<file path="config.mk">
export PLATFORM = ihp-sg13g2
export DESIGN_NAME = cska_pipe
export DESIGN_NICKNAME = d
export VERILOG_FILES = /design/src/rtl/cska_pipe.sv
export SDC_FILE = /design/constraint.sdc
export NUM_CORES = 1
export LEC_CHECK = 0
export BUFFER_PORTS_ARGS = -buffer_cell sg13g2_buf_4
export CORE_MARGIN = 35
export CORE_UTILIZATION = 33
export CTS_CLUSTER_DIAMETER = 50
export DETAILED_ROUTE_END_ITERATION = 10
export RECOVER_POWER = 25
export SETUP_SLACK_MARGIN = 0.15
export SLEW_MARGIN = 20
export SYNTH_ARGS = -nofsm -noshare
export SYNTH_HDL_FRONTEND = slang
export SYNTH_SLANG_ARGS = --single-unit
</file>
<file path="constraint.sdc">
create_clock -name clk -period 1.2 [get_ports clk]
set_input_delay 0.12 -clock clk [delete_from_list [all_inputs] [get_ports clk]]
set_output_delay 0.12 -clock clk [all_outputs]
set_load 0.01 [all_outputs]
</file>
<file path="src/rtl/cska_pipe.sv">
// Pipelined carry-skip adder/subtractor: one BLOCK_SIZE-bit block resolved per stage,
// full-rate valid/ready flow with a pipe-wide stall on output backpressure.
module cska_pipe #(
  parameter int N          = 16,
  parameter int BLOCK_SIZE = 4
) (
  input  logic                       clk,
  input  logic                       rst,
  input  logic                       in_valid,
  output logic                       in_ready,
  input  logic [N-1:0]               A,
  input  logic [N-1:0]               B,
  input  logic                       Cin,
  input  logic                       Sub,
  output logic                       out_valid,
  input  logic                       out_ready,
  output logic [N-1:0]               Sum,
  output logic                       Cout,
  output logic                       Ovf,
  output logic [N/BLOCK_SIZE-1:0]    Skip
);

  localparam int NB = N / BLOCK_SIZE;

  generate
    if (N <= 0 || BLOCK_SIZE <= 0 || (N % BLOCK_SIZE) != 0) begin : g_param_check
      $error("cska_pipe: N must be a positive multiple of BLOCK_SIZE");
    end
  endgenerate

  typedef struct packed {
    logic                  skip;
    logic                  cmsb;
    logic                  co;
    logic [BLOCK_SIZE-1:0] s;
  } blk_t;

  // Ripple through one block; carry-out bypasses the ripple when every propagate bit is set.
  function automatic blk_t blk_add(input logic [BLOCK_SIZE-1:0] a,
                                   input logic [BLOCK_SIZE-1:0] b,
                                   input logic                  ci);
    blk_t                  r;
    logic [BLOCK_SIZE-1:0] p;
    logic [BLOCK_SIZE-1:0] g;
    logic                  c;
    p = a ^ b;
    g = a & b;
    c = ci;
    r = '0;
    for (int i = 0; i < BLOCK_SIZE; i++) begin
      r.s[i] = p[i] ^ c;
      r.cmsb = c;
      c      = g[i] | (p[i] & c);
    end
    r.skip = &p;
    r.co   = r.skip ? ci : c;
    return r;
  endfunction

  logic          adv;
  logic [NB-1:0] vld_q;
  logic [NB-1:0] vld_d;

  logic [N-1:0]  a_q    [NB];
  logic [N-1:0]  b_q    [NB];
  logic [N-1:0]  sum_q  [NB];
  logic          c_q    [NB];
  logic [NB-1:0] skip_q [NB];
  logic          ovf_q;

  logic [N-1:0]  a_in    [NB];
  logic [N-1:0]  b_in    [NB];
  logic [N-1:0]  sum_in  [NB];
  logic          c_in    [NB];
  logic [NB-1:0] skip_in [NB];

  logic [N-1:0]  sum_d  [NB];
  logic          c_d    [NB];
  logic [NB-1:0] skip_d [NB];
  logic          ovf_d;
  blk_t          blk    [NB];

  assign adv       = !vld_q[NB-1] || out_ready;
  assign in_ready  = adv;
  assign out_valid = vld_q[NB-1];

  // Stage inputs: stage 0 takes the effective operands, later stages take the skew registers.
  always_comb begin
    a_in[0]    = A;
    b_in[0]    = Sub ? ~B : B;
    c_in[0]    = Sub ? ~Cin : Cin;
    sum_in[0]  = '0;
    skip_in[0] = '0;
    vld_d[0]   = in_valid;
    for (int k = 1; k < NB; k++) begin
      a_in[k]    = a_q[k-1];
      b_in[k]    = b_q[k-1];
      c_in[k]    = c_q[k-1];
      sum_in[k]  = sum_q[k-1];
      skip_in[k] = skip_q[k-1];
      vld_d[k]   = vld_q[k-1];
    end
    for (int k = 0; k < NB; k++) begin
      blk[k] = blk_add(a_in[k][k*BLOCK_SIZE +: BLOCK_SIZE],
                       b_in[k][k*BLOCK_SIZE +: BLOCK_SIZE], c_in[k]);
      sum_d[k] = sum_in[k];
      sum_d[k][k*BLOCK_SIZE +: BLOCK_SIZE] = blk[k].s;
      skip_d[k]    = skip_in[k];
      skip_d[k][k] = blk[k].skip;
      c_d[k]       = blk[k].co;
    end
    ovf_d = blk[NB-1].cmsb ^ blk[NB-1].co;
  end

  always_ff @(posedge clk) begin
    if (rst) begin
      vld_q <= '0;
    end else if (adv) begin
      vld_q <= vld_d;
    end
  end

  // Data registers carry no reset; the outputs are qualified by the valid bit instead.
  always_ff @(posedge clk) begin
    if (adv) begin
      for (int k = 0; k < NB; k++) begin
        a_q[k]    <= a_in[k];
        b_q[k]    <= b_in[k];
        sum_q[k]  <= sum_d[k];
        c_q[k]    <= c_d[k];
        skip_q[k] <= skip_d[k];
      end
      ovf_q <= ovf_d;
    end
  end

  assign Sum  = out_valid ? sum_q[NB-1]  : '0;
  assign Cout = out_valid & c_q[NB-1];
  assign Ovf  = out_valid & ovf_q;
  assign Skip = out_valid ? skip_q[NB-1] : '0;

endmodule

</file>
==> results of run 1 <==
[layer usage]
| layer | track usage | share of wire |
|---|---|---|
| Metal5 | 0 | 0 |
| Metal4 | 0 | 0.0035 |
| Metal2 | 0.0917 | 0.57 |
| Metal3 | 0.0613 | 0.43 |
[area by class of cell]
| cell class | count | area share |
|---|---|---|
| sequential | 107 | 0.428 |
| clock inverter | 5 | 0.00222 |
| clock buffer | 17 | 0.0611 |
| multi-input combinational | 305 | 0.297 |
| timing repair buffer | 124 | 0.145 |
| tie | 107 | 0.0633 |
| inverter | 8 | 0.00370 |
[worst max-delay path, cell delays in order, from the launching register on]
cell	delay, ns
dfrbpq_1	0.20
o21ai_1	0.15
a21o_1	0.14
nand4_1	0.12
buf_2	0.12
mux2_1	0.12
o21ai_1	0.07
[through the flow]
stage               utilization  worst slack [ns]  hold slack (ns)
floorplan                     -             0.177            0.173
global placement          0.404             0.124            0.272
detailed placement        0.404             0.118            0.272
CTS                       0.441             0.154          0.00156
global route              0.452            0.0916          0.00294
finish                    0.452             0.154           0.0268
[cell usage after synthesis, drive strengths merged, types with 4 or more instances]
cell    number
a21o         6
a21oi       23
a221oi       4
and2        25
buf         31
dfrbpq     107
inv          8
mux2        67
nand2       42
nand2b       4
nand3        6
nand4        7
nor2        15
nor3         5
o21ai       40
or2          4
xnor2       27
xor2        23
[final timing paths]
check | endpoint | slack (ns) | from
setup / recovery | ovf_q | 0.15 | c_q[2]
hold reg to reg | b_q[0][11] | 0.28 | b_q[0][11]
setup reg to reg | ovf_q | 0.15 | c_q[2]
hold / removal | b_q[0][10] | 0.03 | B[10]
[power breakdown]
group / total, mW / internal, mW / switching [mW]
registers: 5.79 / 5.54 / 0.244
clock network: 3.01 / 2.01 / 0.999
logic: 0.880 / 0.525 / 0.354
[registers in the layout (all words and copies together) (netlist names)]
signal  count
a_q        24
b_q        24
skip_q     10
ovf_q       1
c_q         4
sum_q      40
vld_q       4
[cell families (layout without fill, tap and decap cells)]
| kind of cell | after synthesis | in the layout | share of synthesized area |
|---|---|---|---|
| AO/OA/AOI/OAI | 75 | 75 | 0.0788 |
| XOR/XNOR | 50 | 50 | 0.0786 |
| buffers and inverters | 39 | 154 | 0.0399 |
| flip-flops | 107 | 107 | 0.568 |
| multiplexers | 67 | 67 | 0.132 |
| other | 1 | 107 | 0.000786 |
| AND/OR/NAND/NOR | 113 | 113 | 0.102 |
[timing repair]
item | 4_1_cts | 5_1_grt
resized for setup | 16 | 25
endpoints found under the hold margin | 10 | 5
setup buffers | 3 | 8
endpoints found under the setup margin | 27 | 56
hold buffers | 8 | 5
pin swaps | 1 | 15
==> results_dict.tcl, run 1 <==
set metrics [dict create \
    slew_headroom 0.898 \
    synthCells 452 \
    rows 43 \
    wl_metal2_um 8860 \
    wl_metal4_um 54 \
    reg2regPathDepth 6 \
    cts-buffers-inserted 17 \
    areaGrowthSynthToFinish_pct 32.9 \
    ys_seq_area_frac 0.568 \
    setup_viol 0 \
    grt_util_all_layers 0.0375 \
    p_leak_nw 1020 \
    synth-seq-cells 107 \
    finalNonFillerCells 673 \
    initial_core_util 0.340 \
    required_ns 1.37 \
    grt_pass1_wl_um 23800 \
    p_total_mw 9.67 \
    die_area_sq_um 56300 \
    chipHeight_um 237 \
    htree_levels 4 \
    route.vias.total 3504 \
    syn_area_sq_um 9230 \
    final_antenna_net_count 0 \
    drv_fanout 1 \
    fin_area_sq_um 12300 \
    final_common_cell "tiehi" \
    wl_metal3_um 6710 \
    cp-end-kind "flip-flop" \
    dp.cells 627 \
    synth_top_area_share 0.568 \
    multiInputGateArea_sq_um 3640 \
    fmax_ghz 0.956 \
    min_period_over_period 0.872 \
    final_nets 708 \
    wirelength_um 15600 \
    ys_types 29 \
    synth_top_area_cell "dfrbpq_1" \
    clock_skew_ns 0.00289 \
    vias_per_cell 5.21 \
    period_needed_ns 1.05 \
    grt_pass1_vias 3694 \
    drive_above_1_share 0.168 \
    worstHoldPathCells 3 \
    status "finished, violations left" \
    cts_tree "built" \
    drv_slew 0 \
    max_slew.worst_pin.slew_ns 0.256 \
    rsz0062_at_grt "true" \
    die_w_um 237 \
    n_tap_cell 0 \
    arrival_ns 1.22 \
    drt-wirelength-per-cell_um 23.2 \
    ys.flop_type "dfrbpq_1" \
    drc_errors 0 \
    setup_tns_ns 0 \
    core_area_sq_um 27200 \
    crit_type "reg2reg" \
    holdCritPathClass "in2reg" \
    final_cell_mix "107 x tiehi, 104 x dfrbpq_1, 66 x mux2_1, 61 x buf_4, 42 x nand2_1" \
    drt_iter0_drc 85 \
    path_max_fanout 4 \
    grt_overflow 0 \
    dpl_cell_area_sq_um 11000 \
    seq_area_sq_um 5250 \
    ios 62 \
    gp_congestion 0.501 \
    cts_sinks 107 \
    dp_hpwl_um 12600 \
    hold_viol_final 0 \
    antenna_found_initial 0 \
    clk_path_buf_depth 2 \
    max-vdd-ir-drop_mv 13.2 \
    maxCapViolations 0 \
    grt_max_degree 17 \
    fillCellCount 1582 \
    diodes 0 \
    clk_pin_slew_ns 0.03 \
    clk-insertion-delay-late_ns 0.30 \
    cts_root_buffer "buf_8" \
    startpoint_type "flip-flop" \
    powerDensity_nw_per_um2 789 \
    drt-pass1-iter-count 4 \
    violations "fanout limit" \
    avgSynthCellArea_sq_um 20.4 \
    yosys_warnings 1 \
    synth_area_leaders "dfrbpq_1 57%, mux2_1 13%, xnor2_1 4.2%" \
    numPortBuffers 61 \
]
(Power assumes the default switching activity.)
==> run 2: changes to the inputs <==
--- a/config.mk
+++ b/config.mk
@@ -10,6 +10,7 @@
 export CORE_UTILIZATION = 33
 export CTS_CLUSTER_DIAMETER = 50
 export DETAILED_ROUTE_END_ITERATION = 10
+export PLACE_DENSITY = 0.52
 export RECOVER_POWER = 25
 export SETUP_SLACK_MARGIN = 0.15
 export SLEW_MARGIN = 20
==> run 2 against run 1 <==
Against the previous run: the flow still finishes with violations (fanout limit); clock power about the same; routed wire length about the same; via count down 1.5%; power decreased by 0.26%; largest cell class unchanged; sequential share of layout area decreased by 0.078 points; sequential power hardly changed; global-route usage is 0.10 points higher.
==> results_dict.tcl, run 2 (same netlist as run 1, synthesis figures left out) <==
set metrics [dict create \
    cts_sinks 107 \
    seqPwrFrac 0.599 \
    rows 43 \
    cp_slowest_cell "dfrbpq_2" \
    min_from "A[6]" \
    route.vias.total 3451 \
    cts-buffers-inserted 17 \
    fmax_ghz 0.934 \
    wirelength_um 15600 \
    grt_pass1_vias 3687 \
    reg2reg_from "vld_q[3]" \
    cts_root_buffer "buf_8" \
    arrival_ns 1.25 \
    maxCapViolations 0 \
    gp_congestion 0.503 \
    drv_slew 0 \
    core_area_sq_um 27200 \
    cpPeakStageDelay_ns 0.19 \
    min_period_over_period 0.892 \
    crit_type "reg2reg" \
    antenna_found_initial 0 \
    comb_power_share 0.090 \
    diodes 0 \
    chipHeight_um 237 \
    initial_core_util 0.340 \
    timing.rr.end "b_q[2][12]" \
    final_cell_mix "107 x tiehi, 102 x dfrbpq_1, 67 x buf_4, 66 x mux2_1, 42 x nand2_1" \
    grt_pass1_wl_um 24100 \
    crit_top_cell "buf_4" \
    final_antenna_net_count 0 \
    p_leak_nw 1020 \
    clk_path_buf_depth 2 \
    regMostFlops "sum_q" \
    clk-insertion-delay-late_ns 0.30 \
    clkPwrFrac 0.310 \
    reg_top3 "sum_q x40, a_q x24, b_q x24" \
    cts_tree "built" \
    dpl_cell_area_sq_um 10900 \
    die_w_um 237 \
    violations "fanout limit" \
    slew_headroom 0.914 \
    drt_iter0_drc 107 \
    ios 62 \
    regToRegSetupSlack_ns 0.13 \
    hold_viol_final 0 \
    htree_levels 4 \
    p_sw_mw 1.57 \
    holdCritPathClass "in2reg" \
    crit_chain "nor2b_2 -> buf_4 -> buf_1 -> buf_4 -> mux2_2" \
    areaGrowthSynthToFinish_pct 33.2 \
    rsz0062_at_grt "true" \
    sw_frac_of_total 0.163 \
    largest_reg_flops 40 \
    status "finished, violations left" \
    cp-end-kind "flip-flop" \
    startpoint_type "flip-flop" \
    grt_overflow 0 \
    min_to "a_q[0][6]" \
    numPortBuffers 61 \
    setup_viol 0 \
    powerDensity_nw_per_um2 785 \
    drive_above_1_share 0.172 \
    final_nets 717 \
    drt-wirelength-per-cell_um 22.9 \
    drv_fanout 1 \
    required_ns 1.38 \
    grt_util_all_layers 0.0385 \
    drt-pass1-iter-count 4 \
    fin_area_sq_um 12300 \
    final_common_cell "tiehi" \
    max_slew.worst_pin.slew_ns 0.215 \
    fillCellCount 1582 \
    power.internal_mw 8.07 \
    max-vdd-ir-drop_mv 7.89 \
    drc_errors 0 \
    grt_max_degree 17 \
    reg2regPathDepth 5 \
    clk_pin_slew_ns 0.03 \
    die_area_sq_um 56300 \
    clock_skew_ns 0.00583 \
    path_max_fanout 8 \
    setup_tns_ns 0 \
    vias_per_cell 5.06 \
    period_needed_ns 1.07 \
    worstHoldPathCells 2 \
    n_tap_cell 0 \
    dp_hpwl_um 12600 \
]
==> run 2: layout make-up <==
| type | instances | area [sq um] | area share |
|---|---|---|---|
| clock buffers | 17 | 749 | 0.0609 |
| inverters | 8 | 45.4 | 0.00369 |
| multi-input cells | 305 | 3630 | 0.295 |
| repair buffers | 133 | 1820 | 0.148 |
| clock inverters | 5 | 27.2 | 0.00221 |
| tie cells | 107 | 777 | 0.0631 |
| flip-flops and latches | 107 | 5250 | 0.427 |
==> run 2: repair_timing <==
item                                   4_1_cts  5_1_grt
pin swaps                                    4       14
setup endpoints to repair                   36       75
setup buffers                                3       17
resized for setup                           23       27
endpoints found under the hold margin       13        0
hold buffers                                11        0
==> run 2: metal layers <==
metal,global-route usage,routed length [um],up-vias,share of wire
Metal1,-,-,1978,-
Metal2,0.0949,8570,1448,0.55
Metal3,0.0622,6880,25,0.44
Metal4,0,158,0,0.010
Metal5,0,0,-,0
==> run 2: power by group through the flow <==
stage                     Clock [mW]  Sequential (mW)  Combinational, mW
after floorplan                    0             5.72              0.634
after global placement             0             5.82              0.784
after detailed placement           0             5.83              0.805
after CTS                       3.08             5.79              0.849
after global routing            3.21             5.85              0.973
final                           3.00             5.78              0.871
==> run 2: how the worst max path moves through the flow <==
| stage | startpoint | to | slack [ns] | cells past startpoint |
|---|---|---|---|---|
| final | vld_q[3] | b_q[2][12] | 0.13 | 5 |
| after global routing | vld_q[3] | sum_q[2][8] | 0.05 | 6 |
| after CTS | vld_q[3] | a_q[0][8] | 0.14 | 5 |
| after detailed placement | c_q[2] | ovf_q | 0.1 | 5 |
| after global placement | vld_q[3] | c_q[3] | 0.14 | 5 |
| after floorplan | vld_q[3] | a_q[2][15] | 0.18 | 6 |
==> run 2: critical path: cells and delay by family, from the launching register on <==
kind | cells | cell delay (ns)
buffers and inverters | 3 | 0.46
DFF | 1 | 0.19
muxes | 1 | 0.18
and+or+nand+nor | 1 | 0.12
==> run 2: per-stage QoR <==
stage | power [mW] | util | hold slack, ns | std cells | setup WS [ns]
4_1_cts | 9.72 | 0.442 | 0.00101 | 665 | 0.143
3_5_place_dp | 6.64 | 0.402 | 0.265 | 629 | 0.0986
3_3_place_gp | 6.60 | 0.402 | 0.265 | 629 | 0.145
2_1_floorplan | 6.36 | - | 0.173 | 558 | 0.177
5_1_grt | 10.0 | 0.453 | 0.000341 | 682 | 0.0509
6_report | 9.65 | 0.453 | 0.0232 | 682 | 0.129
==> run 3: changes to the inputs <==
--- a/config.mk
+++ b/config.mk
@@ -5,6 +5,7 @@
 export SDC_FILE = /design/constraint.sdc
 export NUM_CORES = 1
 export LEC_CHECK = 0
+export ABC_AREA = 1
 export BUFFER_PORTS_ARGS = -buffer_cell sg13g2_buf_4
 export CORE_MARGIN = 35
 export CORE_UTILIZATION = 33
@@ -13,7 +14,6 @@
 export PLACE_DENSITY = 0.52
 export RECOVER_POWER = 25
 export SETUP_SLACK_MARGIN = 0.15
-export SLEW_MARGIN = 20
 export SYNTH_ARGS = -nofsm -noshare
 export SYNTH_HDL_FRONTEND = slang
 export SYNTH_SLANG_ARGS = --single-unit
==> run 3 against run 2 <==
Against the previous run: the run still ends with fanout limit unresolved; worst hold slack better by 0.00095 ns; combinational power increased by 19%; critical path type unchanged; routed wire length is 0.62% lower; power rose by 3.1%; fmax fell by 4.5%; highest routed layer unchanged.
==> results_dict.tcl, run 3 <==
set metrics [dict create \
    status "finished, violations left" \
    violations "fanout limit" \
    synthMuxAreaShare 0.0770 \
    drv_slew 0 \
    drv_fanout 1 \
    slew_headroom 0.919 \
    ios 62 \
    syn_area_sq_um 8950 \
    netlist_top_cells_count "107 x dfrbpq_1, 87 x nand2_1, 56 x inv_1" \
    period_needed_ns 1.12 \
    drive_above_1_share 0.201 \
    drt-wirelength-per-cell_um 21.0 \
    post-route-util 0.469 \
    cts_sinks 107 \
    min_to "a_q[0][9]" \
    ys_types 24 \
    cp-end-kind "flip-flop" \
    largest_reg_flops 40 \
    maxCapViolations 0 \
    drt_iter0_drc 99 \
    reg2reg_from "vld_q[3]" \
    holdCritPathClass "in2reg" \
    cpPeakStageDelay_ns 0.19 \
    vias_per_cell 4.73 \
    min_from "A[9]" \
    startpoint_type "flip-flop" \
    cts-buffers-inserted 17 \
    diodes 0 \
    arrival_ns 1.30 \
    reg_top3 "sum_q x40, a_q x24, b_q x24" \
    rows 42 \
    worstHoldPathCells 2 \
    setup_viol 0 \
    die_w_um 235 \
    final_common_cell "tiehi" \
    grt_overflow 0 \
    grt_max_degree 17 \
    clk-insertion-delay-late_ns 0.30 \
    die_area_sq_um 55100 \
    max-vdd-ir-drop_mv 20.6 \
    antenna_found_initial 0 \
    timing.rr.end "sum_q[3][10]" \
    htree_levels 4 \
    synthCells 490 \
    synth-seq-cells 107 \
    clock_skew_ns 0.00267 \
    clk_path_buf_depth 2 \
    yosys_warnings 1 \
    path_max_fanout 8 \
    yosysMostFrequentCell "dfrbpq_1" \
    setup_slack_ns 0.0793 \
    post-place-ws_ns 0.0942 \
    areaGrowthSynthToFinish_pct 36.6 \
    cts_tree "built" \
    min_period_over_period 0.934 \
    hold_viol_final 0 \
    final_nets 772 \
    ys_seq_area_frac 0.586 \
    reg2regPathDepth 6 \
    route.vias.total 3483 \
    synth_compound_area_frac 0.0803 \
    grt_pass1_wl_um 24100 \
    synth_area_leaders "dfrbpq_1 59%, mux2_1 7.7%, nand2_1 7.1%" \
    regMostFlops "sum_q" \
    p_leak_nw 948 \
    ys.flop_type "dfrbpq_1" \
    crit_type "reg2reg" \
    yosys.area_share.simple 0.132 \
    drc_errors 0 \
    crit_chain "nor2b_2 -> buf_1 -> buf_1 -> buf_2 -> buf_2 -> mux2_1" \
    synth_top_area_share 0.586 \
    chipHeight_um 235 \
    powerDensity_nw_per_um2 814 \
    grt_pass1_vias 3756 \
    dp_hpwl_um 12200 \
    rsz0062_at_grt "true" \
    synth-xor-area-share 0.0616 \
    required_ns 1.38 \
    clk_pin_slew_ns 0.03 \
    regToRegSetupSlack_ns 0.08 \
    cts_root_buffer "buf_8" \
    fmax_ghz 0.892 \
    synth_comb_area_leader "simple AND/OR/NAND/NOR gates" \
    synth_top_area_cell "dfrbpq_1" \
    cp_slowest_cell "dfrbpq_2" \
    final_antenna_net_count 0 \
    gp_congestion 0.497 \
    core_area_sq_um 26100 \
    fillCellCount 1537 \
    max_slew.worst_pin.slew_ns 0.204 \
    final_cell_mix "107 x tiehi, 100 x dfrbpq_1, 74 x nand2_1, 66 x buf_4, 59 x inv_1" \
    drt-pass1-iter-count 6 \
    n_tap_cell 0 \
    grt_util_all_layers 0.0385 \
    initial_core_util 0.343 \
    avgSynthCellArea_sq_um 18.3 \
    numPortBuffers 61 \
    wirelength_um 15500 \
]
[run 3: changes by cell type in the layout (fill, tap and decap cells not counted), moves of 6 or more]
cell	change
and2_1	-22
xor2_1	-6
xnor2_1	-6
nand2_2	+26
a21oi_1	+8
inv_1	+47
nand2_1	+32
nor2_1	+13
mux2_1	-28
[run 3: cell type report]
cell class | count | area (sq um) | share of cell area
repair buffers | 143 | 1910 | 0.156
multi-input cells | 302 | 3200 | 0.261
inverters | 56 | 308 | 0.0252
clock buffers | 17 | 749 | 0.0613
flip-flops and latches | 107 | 5250 | 0.430
tie cells | 107 | 777 | 0.0635
clock inverters | 5 | 27.2 | 0.00223
[run 3: worst max-delay path, delay by kind of cell, from the launching register on]
kind | cells | cell delay (ns)
buffers and inverters | 4 | 0.54
DFF | 1 | 0.19
muxes | 1 | 0.16
and+or+nand+nor | 1 | 0.11
[run 3: kinds of logic after synthesis]
| kind of cell | after synthesis |
|---|---|
| DFF | 107 |
| and+or+nand+nor | 148 |
| muxes | 38 |
| AOI/OAI and AO/OA | 78 |
| buffers and inverters | 80 |
| other | 1 |
| xor gates and xnor gates | 38 |
[run 3: worst max-delay path by stage]
stage | from | slack (ns) | cells after the start | end
final | vld_q[3] | 0.08 | 6 | sum_q[3][10]
after global routing | a_q[2][12] | -0.01 | 11 | sum_q[3][12]
after CTS | b_q[2][12] | 0.12 | 11 | c_q[3]
after detailed placement | a_q[2][12] | 0.09 | 11 | c_q[3]
after global placement | a_q[2][12] | 0.14 | 11 | c_q[3]
after floorplan | a_q[2][12] | 0.21 | 11 | c_q[3]
[run 3: through the flow]
step	hold WS (ns)	instances	TNS (ns)	total power [mW]	cell area [sq um]
floorplan	0.173	596	0	6.51	9720
global placement	0.279	678	0	6.80	10700
detailed placement	0.282	678	0	6.83	10700
CTS	0.00112	727	0	9.99	11900
global route	0.000108	737	-0.0119	10.3	12200
finish	0.0242	737	0	9.94	12200
[run 3: layer usage]
metal	part of all wire	global-route usage	wire [um]
Metal3	0.46	0.0663	7070
Metal2	0.54	0.0901	8400
Metal5	0	0	0
Metal4	0.0024	0	37
[run 3: what timing repair did]
item,in CTS,in global routing
endpoints found under the setup margin,52,80
setup buffers,17,8
hold endpoints to repair,11,2
hold buffers,10,2
pin swaps,2,10
gates resized for setup,30,46
[run 3: where the power goes]
group | internal [mW] | switching (mW)
Combinational | 0.563 | 0.473
Sequential | 5.65 | 0.229
Clock | 2.01 | 1.02
Total | 8.22 | 1.72
